This run uses the IHP SG13G2 PDK with a modified .lib file. The gates' delay, capacitance and power values were changed, so the results differ from those of the original IHP SG13G2. The other PDK files (.lef, .gds, wire RC) are unchanged.

File: config.mk
export PLATFORM = ihp-sg13g2
export DESIGN_NAME = alu_issue_ctrl
export DESIGN_NICKNAME = d
export VERILOG_FILES = /design/src/rtl/alu_issue_ctrl.sv
export SDC_FILE = /design/constraint.sdc
export NUM_CORES = 2
export LEC_CHECK = 0
export BUFFER_PORTS_ARGS = -buffer_cell sg13g2_buf_1
export CAP_MARGIN = 10
export CORE_AREA = 20 20 625 628
export CTS_CLUSTER_SIZE = 7
export DETAILED_ROUTE_END_ITERATION = 6
export DIE_AREA = 0 0 645 648
export LIB_FILES = /design/modified/sg13g2_stdcell_typ_1p20V_25C.lib
export MAX_ROUTING_LAYER = Metal4
export PLACE_DENSITY = 0.65
export SLEW_MARGIN = 20
export SYNTH_ARGS = -nofsm -noshare
export SYNTH_HDL_FRONTEND = slang
export SYNTH_SLANG_ARGS = --single-unit
File: constraint.sdc
create_clock -name clk -period 13.8 [get_ports clk]
set_clock_uncertainty 0.05 [all_clocks]
set_input_delay 4.14 -clock clk [delete_from_list [all_inputs] [get_ports clk]]
set_output_delay 4.14 -clock clk [all_outputs]
set_load 0.02 [all_outputs]
File: src/rtl/alu_issue_ctrl.sv
// Issue sequencer around the pipelined ALU: command FIFO, latency tracking,
// credit-guarded response FIFO. Optional tag path: define ALU_ISSUE_TAG_EN.
module alu_issue_ctrl #(
    parameter int WIDTH = 128,
    parameter int LAT   = 2,
    parameter int DEPTH = 4
) (
    input  logic             clk,
    input  logic             rst,
    input  logic             cmd_valid,
    output logic             cmd_ready,
    input  logic [3:0]       cmd_opcode,
    input  logic [WIDTH-1:0] cmd_a,
    input  logic [WIDTH-1:0] cmd_b,
    input  logic [4:0]       cmd_shift,
`ifdef ALU_ISSUE_TAG_EN
    input  logic [3:0]       cmd_tag,
    output logic [3:0]       rsp_tag,
`endif
    output logic [3:0]       alu_opcode,
    output logic [WIDTH-1:0] alu_in1,
    output logic [WIDTH-1:0] alu_in2,
    output logic [4:0]       alu_shift,
    input  logic [WIDTH-1:0] alu_result,
    input  logic             alu_carry,
    input  logic             alu_zero,
    input  logic             alu_ovf,
    output logic             rsp_valid,
    input  logic             rsp_ready,
    output logic [WIDTH-1:0] rsp_result,
    output logic             rsp_carry,
    output logic             rsp_zero,
    output logic             rsp_ovf,
    output logic [3:0]       rsp_opcode,
    output logic             busy
);
    localparam int AW = $clog2(DEPTH);

    typedef struct packed {
        logic [3:0]       op;
        logic [WIDTH-1:0] a;
        logic [WIDTH-1:0] b;
        logic [4:0]       sh;
`ifdef ALU_ISSUE_TAG_EN
        logic [3:0]       tag;
`endif
    } cmd_t;

    typedef struct packed {
        logic [3:0] op;
`ifdef ALU_ISSUE_TAG_EN
        logic [3:0] tag;
`endif
    } trk_t;

    typedef struct packed {
        logic [WIDTH-1:0] res;
        logic             carry;
        logic             zero;
        logic             ovf;
        logic [3:0]       op;
`ifdef ALU_ISSUE_TAG_EN
        logic [3:0]       tag;
`endif
    } rsp_t;

    cmd_t          cmd_mem [DEPTH];
    rsp_t          rsp_mem [DEPTH];
    trk_t          trk     [LAT];
    logic [AW:0]   cwp, crp, rwp, rrp;
    logic [AW:0]   outstanding;
    logic [LAT-1:0] vld;
    logic          rdy_q;
    cmd_t          cmd_in, head, last_q, alu_cmd;
    trk_t          trk_in;
    rsp_t          rsp_in, rsp_hold, rsp_out;
    logic          cmd_empty, cmd_full, cmd_push;
    logic          rsp_empty, rsp_full, rsp_wr, rsp_pop;
    logic          issue;

    assign cmd_empty = (cwp == crp);
    assign cmd_full  = (cwp[AW] != crp[AW]) && (cwp[AW-1:0] == crp[AW-1:0]);
    assign rsp_empty = (rwp == rrp);
    assign rsp_full  = (rwp[AW] != rrp[AW]) && (rwp[AW-1:0] == rrp[AW-1:0]);

    assign cmd_ready = rdy_q && !cmd_full;
    assign cmd_push  = cmd_valid && cmd_ready;
    assign head      = cmd_mem[crp[AW-1:0]];
    assign issue     = !cmd_empty && (outstanding < (AW+1)'(DEPTH));
    assign alu_cmd   = issue ? head : last_q;
    assign rsp_wr    = vld[LAT-1];
    assign rsp_valid = !rsp_empty;
    assign rsp_pop   = rsp_valid && rsp_ready;
    assign rsp_out   = rsp_empty ? rsp_hold : rsp_mem[rrp[AW-1:0]];
    assign busy      = !cmd_empty || (|vld) || (outstanding != '0);

    assign alu_opcode = alu_cmd.op;
    assign alu_in1    = alu_cmd.a;
    assign alu_in2    = alu_cmd.b;
    assign alu_shift  = alu_cmd.sh;
    assign rsp_result = rsp_out.res;
    assign rsp_carry  = rsp_out.carry;
    assign rsp_zero   = rsp_out.zero;
    assign rsp_ovf    = rsp_out.ovf;
    assign rsp_opcode = rsp_out.op;
`ifdef ALU_ISSUE_TAG_EN
    assign rsp_tag    = rsp_out.tag;
`endif

    // Pack incoming command, tracking sideband and captured response.
    always_comb begin
        cmd_in       = '0;
        cmd_in.op    = cmd_opcode;
        cmd_in.a     = cmd_a;
        cmd_in.b     = cmd_b;
        cmd_in.sh    = cmd_shift;
        trk_in       = '0;
        trk_in.op    = alu_cmd.op;
        rsp_in       = '0;
        rsp_in.res   = alu_result;
        rsp_in.carry = alu_carry;
        rsp_in.zero  = alu_zero;
        rsp_in.ovf   = alu_ovf;
        rsp_in.op    = trk[LAT-1].op;
`ifdef ALU_ISSUE_TAG_EN
        cmd_in.tag   = cmd_tag;
        trk_in.tag   = alu_cmd.tag;
        rsp_in.tag   = trk[LAT-1].tag;
`endif
    end

    // FIFO storage; contents are only meaningful between the pointers.
    always_ff @(posedge clk) begin
        if (cmd_push) cmd_mem[cwp[AW-1:0]] <= cmd_in;
        if (rsp_wr)   rsp_mem[rwp[AW-1:0]] <= rsp_in;
    end

    // Pointers, credit counter, ready enable and held ALU/response values.
    always_ff @(posedge clk or posedge rst) begin
        if (rst) begin
            cwp         <= '0;
            crp         <= '0;
            rwp         <= '0;
            rrp         <= '0;
            outstanding <= '0;
            rdy_q       <= 1'b0;
            last_q      <= '0;
            rsp_hold    <= '0;
        end else begin
            rdy_q <= 1'b1;
            if (cmd_push) cwp <= cwp + (AW+1)'(1);
            if (issue) begin
                crp    <= crp + (AW+1)'(1);
                last_q <= head;
            end
            if (rsp_wr) rwp <= rwp + (AW+1)'(1);
            if (rsp_pop) begin
                rrp      <= rrp + (AW+1)'(1);
                rsp_hold <= rsp_out;
            end
            unique case ({issue, rsp_pop})
                2'b10:   outstanding <= outstanding + (AW+1)'(1);
                2'b01:   outstanding <= outstanding - (AW+1)'(1);
                default: outstanding <= outstanding;
            endcase
        end
    end

    // Follow each issued command through the ALU latency.
    always_ff @(posedge clk or posedge rst) begin
        if (rst) begin
            vld <= '0;
            for (int i = 0; i < LAT; i++) trk[i] <= '0;
        end else begin
            vld[0] <= issue;
            trk[0] <= trk_in;
            for (int i = 1; i < LAT; i++) begin
                vld[i] <= vld[i-1];
                trk[i] <= trk[i-1];
            end
        end
    end

    a_no_rsp_overflow: assert property (
        @(posedge clk) disable iff (rst) !(rsp_wr && rsp_full)
    );

endmodule

File: ihp-sg13g2_excerpts/config.mk
# From ihp-sg13g2/config.mk (excerpt)
# A value set with ?= is a default, which the design's own settings replace.
export DONT_USE_CELLS += \
sg13g2_lgcp_1 \
sg13g2_sighold \
sg13g2_slgcp_1 \
sg13g2_dfrbp_2
export IO_PLACER_V ?= Metal2
export IO_PLACER_H ?= Metal3
export CORE_MARGIN ?= 17.5
export PLACE_DENSITY ?= 0.65
export MIN_ROUTING_LAYER    ?= Metal2
export MAX_ROUTING_LAYER    ?= Metal5
File: ihp-sg13g2_excerpts/tech.lef
# From ihp-sg13g2/lef/sg13g2_tech.lef (excerpt)
LAYER Metal1
  TYPE ROUTING ;
  DIRECTION HORIZONTAL ;
  PITCH 0.42 ;
  WIDTH 0.16 ;
END Metal1
LAYER Metal2
  TYPE ROUTING ;
  DIRECTION VERTICAL ;
  PITCH 0.48 ;
  WIDTH 0.20 ;
END Metal2
LAYER Metal3
  TYPE ROUTING ;
  DIRECTION HORIZONTAL ;
  PITCH 0.42 ;
  WIDTH 0.20 ;
END Metal3
LAYER Metal4
  TYPE ROUTING ;
  DIRECTION VERTICAL ;
  PITCH 0.48 ;
  WIDTH 0.20 ;
END Metal4
LAYER Metal5
  TYPE ROUTING ;
  DIRECTION HORIZONTAL ;
  PITCH 0.42 ;
  WIDTH 0.20 ;
END Metal5
# From ihp-sg13g2/lef/sg13g2_stdcell.lef (excerpt)
SITE CoreSite
  CLASS CORE ;
  SIZE 0.48 BY 3.78 ;
END CoreSite
File: ihp-sg13g2_excerpts/setRC.tcl
# From ihp-sg13g2/setRC.tcl (excerpt)
# kohm/um and pF/um, for estimates until the routed wires are extracted.
set_layer_rc -layer Metal2 -resistance 2.53519E-03 -capacitance 1.69121E-04
set_layer_rc -layer Metal3 -resistance 1.54329E-03 -capacitance 1.82832E-04
set_layer_rc -layer Metal4 -resistance 6.31424E-04 -capacitance 1.66454E-04
set_layer_rc -layer Metal5 -resistance 6.84051E-04 -capacitance 8.57431E-05
set_wire_rc -signal -resistance 2.07259E-03 -capacitance 1.73072E-04
set_wire_rc -clock -resistance 2.48603E-03 -capacitance 1.44812E-04
File: ihp-sg13g2_excerpts/modified/cells.lib
/* Modified .lib (not the original IHP SG13G2 values) */
/* Excerpt of the modified library that the flow read. It holds, for a selection of cell families,
   the type with the most total area after synthesis. It also covers part of the worst setup path
   after synthesis. Some of that path's arcs have their delay table, with only the index points near
   the path's slews and loads. Where several tables fit an arc's edges, the slowest sets its delay;
   tables that set no delay on this path are left out. Further tables are examples, with their first
   few index points only. Everything else is left out. */
/* /design/modified/sg13g2_stdcell_typ_1p20V_25C.lib (modified) */
library (sg13g2_stdcell_typ_1p20V_25C) {
  delay_model : table_lookup;
  capacitive_load_unit (1,pf);
  leakage_power_unit : "1pW";
  time_unit : "1ns";
  voltage_unit : "1V";
  input_threshold_pct_fall : 50;
  input_threshold_pct_rise : 50;
  nom_voltage : 1.2;
  output_threshold_pct_fall : 50;
  output_threshold_pct_rise : 50;
  slew_lower_threshold_pct_fall : 20;
  slew_lower_threshold_pct_rise : 20;
  slew_upper_threshold_pct_fall : 80;
  slew_upper_threshold_pct_rise : 80;
  power_lut_template (POWER_7x7ds1) {
    variable_1 : input_transition_time;
    variable_2 : total_output_net_capacitance;
  }
  lu_table_template (TIMING_DELAY_7x7ds1) {
    variable_1 : input_net_transition;
    variable_2 : total_output_net_capacitance;
  }
  power_lut_template (passive_POWER_7x1ds1) {
    variable_1 : input_transition_time;
  }
  cell (sg13g2_a221oi_1) {
    area : 14.5152;
    cell_leakage_power : 317.291;
    pin (Y) {
      direction : "output";
      function : "!((A1*A2)+(B1*B2)+C1)";
      timing () {
        related_pin : "A1";
        timing_sense : negative_unate;
        timing_type : combinational;
        cell_rise (TIMING_DELAY_7x7ds1) {
          index_1 ("0.0186, 0.0966, 0.174");
          index_2 ("0.001, 0.0234");
          values ( \
            "0.0565987, 0.162896", \
            "0.0716226, 0.179034", \
            "0.0820498, 0.191199" \
          );
        }
      }
    }
    pin (A1) {
      direction : "input";
      capacitance : 0.0026699;
    }
    pin (A2) {
      direction : "input";
      capacitance : 0.00270222;
    }
    pin (B1) {
      direction : "input";
      capacitance : 0.00263208;
    }
    pin (B2) {
      direction : "input";
      capacitance : 0.00271853;
    }
    pin (C1) {
      direction : "input";
      capacitance : 0.00257031;
    }
  }
  cell (sg13g2_and2_1) {
    area : 9.072;
    cell_leakage_power : 205.039;
    pin (X) {
      direction : "output";
      function : "(A*B)";
      timing () {
        related_pin : "A";
        timing_sense : positive_unate;
        timing_type : combinational;
        cell_rise (TIMING_DELAY_7x7ds1) {
          index_1 ("0.0186, 0.0966, 0.174");
          index_2 ("0.001, 0.0234");
          values ( \
            "0.0470712, 0.0959082", \
            "0.0699259, 0.119454", \
            "0.0849238, 0.135038" \
          );
        }
      }
    }
    pin (A) {
      direction : "input";
      capacitance : 0.00236458;
    }
    pin (B) {
      direction : "input";
      capacitance : 0.00235859;
    }
  }
  cell (sg13g2_buf_1) {
    area : 7.2576;
    cell_leakage_power : 251.523;
    pin (X) {
      direction : "output";
      function : "A";
      timing () {
        related_pin : "A";
        timing_sense : positive_unate;
        timing_type : combinational;
        cell_rise (TIMING_DELAY_7x7ds1) {
          index_1 ("0.0186, 0.0966");
          index_2 ("0.108, 0.18");
          values ( \
            "0.354479, 0.55673", \
            "0.388874, 0.591028" \
          );
        }
      }
      internal_power () {
        related_pin : "A";
        rise_power (POWER_7x7ds1) {
          index_1 ("0.0186, 0.0966, 0.174");
          index_2 ("0.001, 0.0234");
          values ( \
            "0.005943, 0.0063694", \
            "0.00566077, 0.00601027", \
            "0.00570028, 0.00595667" \
          );
        }
      }
    }
    pin (A) {
      direction : "input";
      capacitance : 0.00224076;
    }
  }
  cell (sg13g2_dfrbpq_1) {
    area : 48.9888;
    cell_leakage_power : 898.508;
    pin (Q) {
      direction : "output";
      function : "IQ";
      timing () {
        related_pin : "CLK";
        timing_sense : non_unate;
        timing_type : rising_edge;
        cell_rise (TIMING_DELAY_7x7ds1) {
          index_1 ("0.0186, 0.0966, 0.174");
          index_2 ("0.001, 0.0234");
          values ( \
            "0.134428, 0.190538", \
            "0.166739, 0.223344", \
            "0.188815, 0.245315" \
          );
        }
      }
    }
    pin (CLK) {
      direction : "input";
      capacitance : 0.00373907;
      internal_power () {
        rise_power (passive_POWER_7x1ds1) {
          index_1 ("0.0186, 0.0966");
          values ( \
            "0.0113782, 0.0109803" \
          );
        }
      }
    }
    pin (D) {
      direction : "input";
      capacitance : 0.00191649;
    }
    pin (RESET_B) {
      direction : "input";
      capacitance : 0.00686699;
    }
    ff (IQ,IQN) {
      clear : "RESET_B'";
      clocked_on : "CLK";
      next_state : "D";
    }
  }
  cell (sg13g2_inv_1) {
    area : 5.4432;
    cell_leakage_power : 78.124;
    pin (Y) {
      direction : "output";
      function : "!(A)";
      timing () {
        related_pin : "A";
        timing_sense : negative_unate;
        timing_type : combinational;
        cell_rise (TIMING_DELAY_7x7ds1) {
          index_1 ("0.0186, 0.0966, 0.174");
          index_2 ("0.001, 0.0234, 0.039");
          values ( \
            "0.0158348, 0.0653706, 0.0986655", \
            "0.0306717, 0.0980818, 0.132703", \
            "0.0380837, 0.123993, 0.162652" \
          );
        }
      }
    }
    pin (A) {
      direction : "input";
      capacitance : 0.00309685;
    }
  }
  cell (sg13g2_mux2_1) {
    area : 18.144;
    cell_leakage_power : 273.436;
    pin (X) {
      direction : "output";
      function : "(!S*A0)+(S*A1)";
      timing () {
        related_pin : "A1";
        timing_sense : positive_unate;
        timing_type : combinational;
        cell_fall (TIMING_DELAY_7x7ds1) {
          index_1 ("0.0186, 0.0966");
          index_2 ("0.001, 0.0234");
          values ( \
            "0.0611059, 0.108214", \
            "0.0810653, 0.128795" \
          );
        }
      }
      internal_power () {
        related_pin : "S";
        rise_power (POWER_7x7ds1) {
          index_1 ("0.0186, 0.0966");
          index_2 ("0.001, 0.0234, 0.039");
          values ( \
            "0.00762449, 0.00794419, 0.00796729", \
            "0.00754776, 0.00785125, 0.00790031" \
          );
        }
      }
    }
    pin (A0) {
      direction : "input";
      capacitance : 0.00383716;
    }
    pin (A1) {
      direction : "input";
      capacitance : 0.00398076;
    }
    pin (S) {
      direction : "input";
      capacitance : 0.00696943;
    }
  }
  cell (sg13g2_mux4_1) {
    area : 38.1024;
    pin (X) {
      direction : "output";
      function : "(A0*(!S0*!S1))+(A1*(S0*!S1))+(A2*(!S0*S1))+(A3*(S0*S1))";
      timing () {
        related_pin : "S0";
        timing_sense : negative_unate;
        timing_type : combinational;
        when : "(A2 * !A3 * S1)";
        cell_fall (TIMING_DELAY_7x7ds1) {
          index_1 ("0.3294, 0.6408");
          index_2 ("0.001, 0.0234, 0.039");
          values ( \
            "0.187014, 0.237744, 0.262777", \
            "0.221992, 0.272891, 0.297841" \
          );
        }
      }
    }
    pin (A0) {
      direction : "input";
      capacitance : 0.00383971;
    }
    pin (A1) {
      direction : "input";
      capacitance : 0.00380844;
    }
    pin (A2) {
      direction : "input";
      capacitance : 0.00383785;
    }
    pin (A3) {
      direction : "input";
      capacitance : 0.00392308;
    }
    pin (S0) {
      direction : "input";
      capacitance : 0.0113833;
    }
    pin (S1) {
      direction : "input";
      capacitance : 0.00692491;
    }
  }
  cell (sg13g2_nand3_1) {
    area : 9.072;
    cell_leakage_power : 137.752;
    pin (Y) {
      direction : "output";
      function : "!(A*B*C)";
      timing () {
        related_pin : "A";
        timing_sense : negative_unate;
        timing_type : combinational;
        cell_rise (TIMING_DELAY_7x7ds1) {
          index_1 ("0.0186, 0.0966");
          index_2 ("0.001, 0.0234");
          values ( \
            "0.019214, 0.0670404", \
            "0.0369707, 0.099276" \
          );
        }
      }
    }
    pin (A) {
      direction : "input";
      capacitance : 0.00308135;
    }
    pin (B) {
      direction : "input";
      capacitance : 0.00322015;
    }
    pin (C) {
      direction : "input";
      capacitance : 0.00318771;
    }
  }
  cell (sg13g2_nor3_1) {
    area : 9.072;
    cell_leakage_power : 130.265;
    pin (Y) {
      direction : "output";
      function : "!(A+B+C)";
      timing () {
        related_pin : "A";
        timing_sense : negative_unate;
        timing_type : combinational;
        cell_rise (TIMING_DELAY_7x7ds1) {
          index_1 ("0.0186, 0.0966");
          index_2 ("0.001, 0.0234, 0.039");
          values ( \
            "0.0491306, 0.176385, 0.263771", \
            "0.0654976, 0.19391, 0.281569" \
          );
        }
      }
    }
    pin (A) {
      direction : "input";
      capacitance : 0.00418526;
    }
    pin (B) {
      direction : "input";
      capacitance : 0.00420094;
    }
    pin (C) {
      direction : "input";
      capacitance : 0.00402928;
    }
  }
  cell (sg13g2_o21ai_1) {
    area : 9.072;
    cell_leakage_power : 191.226;
    pin (Y) {
      direction : "output";
      function : "!((A1+A2)*B1)";
      timing () {
        related_pin : "A1";
        timing_sense : negative_unate;
        timing_type : combinational;
        cell_rise (TIMING_DELAY_7x7ds1) {
          index_1 ("0.0186, 0.0966, 0.174");
          index_2 ("0.001, 0.0234, 0.039");
          values ( \
            "0.0588205, 0.196792, 0.291266", \
            "0.0839065, 0.225308, 0.320031", \
            "0.100218, 0.249713, 0.344783" \
          );
        }
      }
    }
    pin (A1) {
      direction : "input";
      capacitance : 0.00468645;
    }
    pin (A2) {
      direction : "input";
      capacitance : 0.00464343;
    }
    pin (B1) {
      direction : "input";
      capacitance : 0.00446139;
    }
  }
  cell (sg13g2_or2_2) {
    area : 10.8864;
    cell_leakage_power : 403.486;
    pin (X) {
      direction : "output";
      function : "(A+B)";
      timing () {
        related_pin : "A";
        timing_sense : positive_unate;
        timing_type : combinational;
        cell_rise (TIMING_DELAY_7x7ds1) {
          index_1 ("0.0186, 0.0966, 0.174");
          index_2 ("0.001, 0.0468");
          values ( \
            "0.04727, 0.0981128", \
            "0.0767666, 0.128155", \
            "0.0969164, 0.149826" \
          );
        }
      }
    }
    pin (A) {
      direction : "input";
      capacitance : 0.0033894;
    }
    pin (B) {
      direction : "input";
      capacitance : 0.00315141;
    }
  }
  cell (sg13g2_tiehi) {
    area : 7.2576;
    cell_leakage_power : 107.422;
    pin (L_HI) {
      direction : "output";
      function : "1";
    }
  }
  cell (sg13g2_xnor2_1) {
    area : 14.5152;
    cell_leakage_power : 436.278;
    pin (Y) {
      direction : "output";
      function : "!(A^B)";
      timing () {
        related_pin : "A";
        timing_sense : non_unate;
        timing_type : combinational;
        cell_rise (TIMING_DELAY_7x7ds1) {
          index_1 ("0.0186, 0.0966, 0.174");
          index_2 ("0.001, 0.0234, 0.039");
          values ( \
            "0.0446048, 0.15286, 0.226605", \
            "0.067189, 0.179238, 0.253281", \
            "0.0812187, 0.202021, 0.276703" \
          );
        }
      }
    }
    pin (A) {
      direction : "input";
      capacitance : 0.00781429;
    }
    pin (B) {
      direction : "input";
      capacitance : 0.00707275;
    }
  }
}
# results with the modified .lib
## Cells and area after synthesis, for the excerpt's cell types

Instances and area:

| cell type | number | area (µm²) |
|---|---|---|
| dfrbpq_1 | 2022 | 99055.4 |
| mux2_1 | 2135 | 38737.4 |
| mux4_1 | 400 | 15241.0 |
| buf_1 | 463 | 3360.3 |
| xnor2_1 | 16 | 232.2 |
| nand3_1 | 8 | 72.6 |
| a221oi_1 | 2 | 29.0 |
| inv_1 | 5 | 27.2 |
| nor3_1 | 3 | 27.2 |
| and2_1 | 2 | 18.1 |
| o21ai_1 | 2 | 18.1 |
| or2_2 | 1 | 10.9 |
| tiehi | 1 | 7.3 |
| types not in the excerpt (17) | 323 | 7021.7 |
| all cells | 5383 | 163858.5 |

## Cell delays on the worst setup path before layout

No wires, ideal clock.

| launch | value |
|---|---|
| path type | register -> output |
| clock arrival at the launching flip-flop | 0.0000 ns |

Arc by arc:

| cell type | arc | edge in and out | input slew (ns) | load capacitance (pF) | arc delay (ns) | arrival at the output (ns) |
|---|---|---|---|---|---|---|
| dfrbpq_1 | CLK to Q | rise to rise | 0.0000 | 0.0086 | 0.1458 | 0.1458 |
| buf_8 | A to X | rise to rise | 0.0399 | 0.0243 | 0.0761 | 0.2219 |
| buf_8 | A to X | rise to rise | 0.0268 | 0.0886 | 0.0951 | 0.3170 |
| buf_1 | A to X | rise to rise | 0.0576 | 0.1221 | 0.4112 | 0.7283 |
| mux4_1 | S0 to X | rise to fall | 0.5071 | 0.0039 | 0.2136 | 0.9419 |
| mux2_1 | A1 to X | fall to fall | 0.0328 | 0.0219 | 0.1089 | 1.0507 |

| at the end point | value |
|---|---|
| arrival time | 1.0507 ns |
| data required time | 9.6100 ns |
| slack | 8.5593 ns |

# results with the modified .lib
==> reports/summary.txt <==
Worst slew pin tran: 1.22 ns
Metal2 WL: 165,000 um
Failing checks: fanout limit
Synth top area cells: dfrbpq_1 60%, mux2_1 24%, mux4_1 9.3%
Crit share post-route: 59.0%
Worst skew pair latency: 0.46 ns
Drt initial violations: 1,674
Most frequent cell after synthesis: mux2_1
Rel. slew slack: 51.5%
Setup_tns: 0 ns
Worst Path Class, Setup: flop to output port
Top_reg_cell synth: dfrbpq_1
Root buffer cell: buf_16
Most frequent cells after synthesis: 2,135 x mux2_1, 2,022 x dfrbpq_1, 463 x buf_1, 400 x mux4_1, 108 x buf_2
Vias in the first global route: 55,000
CTS tree: done
CP max FO: 8
Row Count: 160
Area Growth Syn to Fin: 18.1%
Cts bufs inserted: 370
Total Routed Length: 311,000 um
Gr usage total: 12.9%
Max-fanout violation count: 2
Max IR drop VDD: 1.78 mV
Max Cap Violations: 0
Clock Tree Buf Depth: 4
Die ar.: 418,000 sq um
Arrival @ worst endpoint: 3.95 ns
CTS Sinks: 2,022
First-pass GRT wire length: 454,000 um
Share of layout cells above drive strength 1: 5.12%
RSZ-0062 raised after global routing: no
Die X: 645 um
Final GP Congestion: 0.678
Crit path launch type: flop
Ports: 803
Mean area per synthesized cell: 30.4 sq um
Cells after Synth: 5,383
Worst min-delay path category: flop to flop
First-pass DRT Iterations: 4
Antenna violations before repair: 30
Register clock-pin slew on the reported worst setup and hold paths: 0.03 ns
Power Total: 27.6 mW
Core ar.: 366,000 sq um
Status: complete, but fails checks
FMAX: 123 MHz
Die H: 648 um
Final Max Tran Viols: 0
Power per cell area: 143 nW/um^2
Synth cell types: 30
Routed vias: 47,500
Starting Density: 44.8%
Hold_buf cts: 0
Routed length on Metal3: 144,000 um
#FFs+latches synth: 2,022
Gr ovfl total: 0
Avg Vias per Cell: 5.94
Synth Warn #: 1
H-tree levels: 6
Dpl ws: 6.02 ns
TAP cells: 0
Fill cells: 18,200
Final setup vio count: 0
Post-CTS sizing: 0
Worst EP required: 9.61 ns
Critical Path End Type: output port
Final ANT Viol Nets: 0
DR WL/cell: 39.0 um
Cell taking the most area after synthesis: dfrbpq_1
Part of the Yosys area used for sequential elements: 60.5%
Post-CTS Setup Inserts: 0
WL Metal4: 1490 um
Mapped Area: 164,000 sq um
Tmin final: 8.14 ns
Port bufs: 802
Pin count of the biggest net entering global routing: 17
DP HPWL: 239,000 um
PnR worst setup slack: 5.66 ns
Post-route DRC violation count: 0
Synth top area share: 60.5%
Pleak: 22,600 nW
Final Hold Viols: 0
Nets: 8,340
Worst hold slack: 0.121 ns
==> per-layer routing <==
layer / track usage (%) / vias to the layer above / part of all wire (%)
Metal5: - / - / 0
Metal4: 0.0485 / 0 / 0.48
Metal3: 15.9 / 207 / 46
Metal2: 21.9 / 22200 / 53
Metal1: - / 25000 / -
==> placed cells by master, fill, tap and decap left out <==
cell type | netlist | routed
inv_1 | 5 | 5
nor2_2 | 1 | 1
buf_4 | 25 | 1
nand2b_1 | 1 | 1
a221oi_1 | 2 | 2
a21oi_1 | 1 | 1
mux2_1 | 2135 | 2135
or2_2 | 1 | 1
buf_1 | 463 | 1344
a21o_1 | 1 | 1
antennanp | 0 | 20
and2_1 | 2 | 2
xnor2_1 | 16 | 16
buf_2 | 108 | 2
nand2_1 | 5 | 5
buf_16 | 70 | 401
o21ai_1 | 2 | 2
dfrbpq_1 | 2022 | 2022
tiehi | 1 | 1601
xor2_1 | 5 | 5
nand3_1 | 8 | 8
nor3_1 | 3 | 3
nor2_1 | 3 | 3
mux4_1 | 400 | 400
and3_2 | 1 | 1
or2_1 | 1 | 1
nor2b_1 | 2 | 2
nor3_2 | 1 | 1
nor4_1 | 2 | 2
nand3b_1 | 1 | 1
==> path summary, 6_finish.rpt <==
path,cells past startpoint,startpoint,slack [ns],to
min in group asynchronous,3,rst,4.30,last_q[90]$_DFF_PP0_
worst min-delay path,0,vld[0]$_DFF_PP0_,0.12,vld[1]$_DFF_PP0_
worst max-delay path,10,crp[0]$_DFFE_PP0P_,5.66,alu_in1[68]
worst min register to register,0,vld[0]$_DFF_PP0_,0.12,vld[1]$_DFF_PP0_
worst max register to register,10,crp[1]$_DFFE_PP0P_,10.04,cmd_mem[2][199]$_DFFE_PP_
max in group asynchronous,9,rst,7.63,rsp_hold[48]$_DFFE_PP0P_
==> kinds of logic (layout without fill, tap and decap cells) <==
family | count (synthesis) | in the layout | share of synthesized area [%]
mux | 2535 | 2535 | 32.9
flops | 2022 | 2022 | 60.5
buf+inv | 766 | 1753 | 6.19
simple gates | 32 | 32 | 0.182
xor+xnor | 21 | 21 | 0.186
compound gates | 6 | 6 | 0.0421
other cells | 1 | 1621 | 0.00443
==> worst max-delay path: stages (launching register included) <==
cell and delay, ns:
dfrbpq_1 0.18, buf_1 0.28, buf_1 0.37, buf_1 0.35, buf_1 0.44, buf_1 0.49
buf_1 0.47, buf_1 0.45, mux4_1 0.22, mux2_1 0.09, buf_1 0.12
==> final cells by class <==
cell class	instances	area (sq um)	area share, %
sequential	2022	99100	51.2
tie	1601	11600	6.01
inverter	5	27.2	0.0141
multi-input combinational	2594	54600	28.3
antenna	20	109	0.0563
timing repair buffer	1346	9770	5.05
clock buffer	402	18200	9.41
==> report_power, final <==
part	total [mW]	switching [mW]	internal [mW]
registers	13.5	1.14	12.4
clock network	6.57	2.15	4.40
logic	7.49	3.87	3.62
==> flip-flops by register name, summed over array words and instances, names as in the netlist <==
name         count
last_q         261
rrp              3
cwp              3
cmd_mem       1060
vld              2
rsp_hold       135
rdy_q            1
rsp_in           4
trk              4
outstanding      3
crp              3
rsp_mem        540
rwp              3
==> per-stage QoR <==
step	instance area (sq um)	instances	util [%]
after floorplan	175000	6983	-
after global placement	175000	7568	47.9
after detailed placement	175000	7568	47.9
after CTS	193000	7970	52.9
after global routing	193000	7989	52.9
final	193000	7990	52.9
Note: power is estimated with default switching activity, not from simulation.
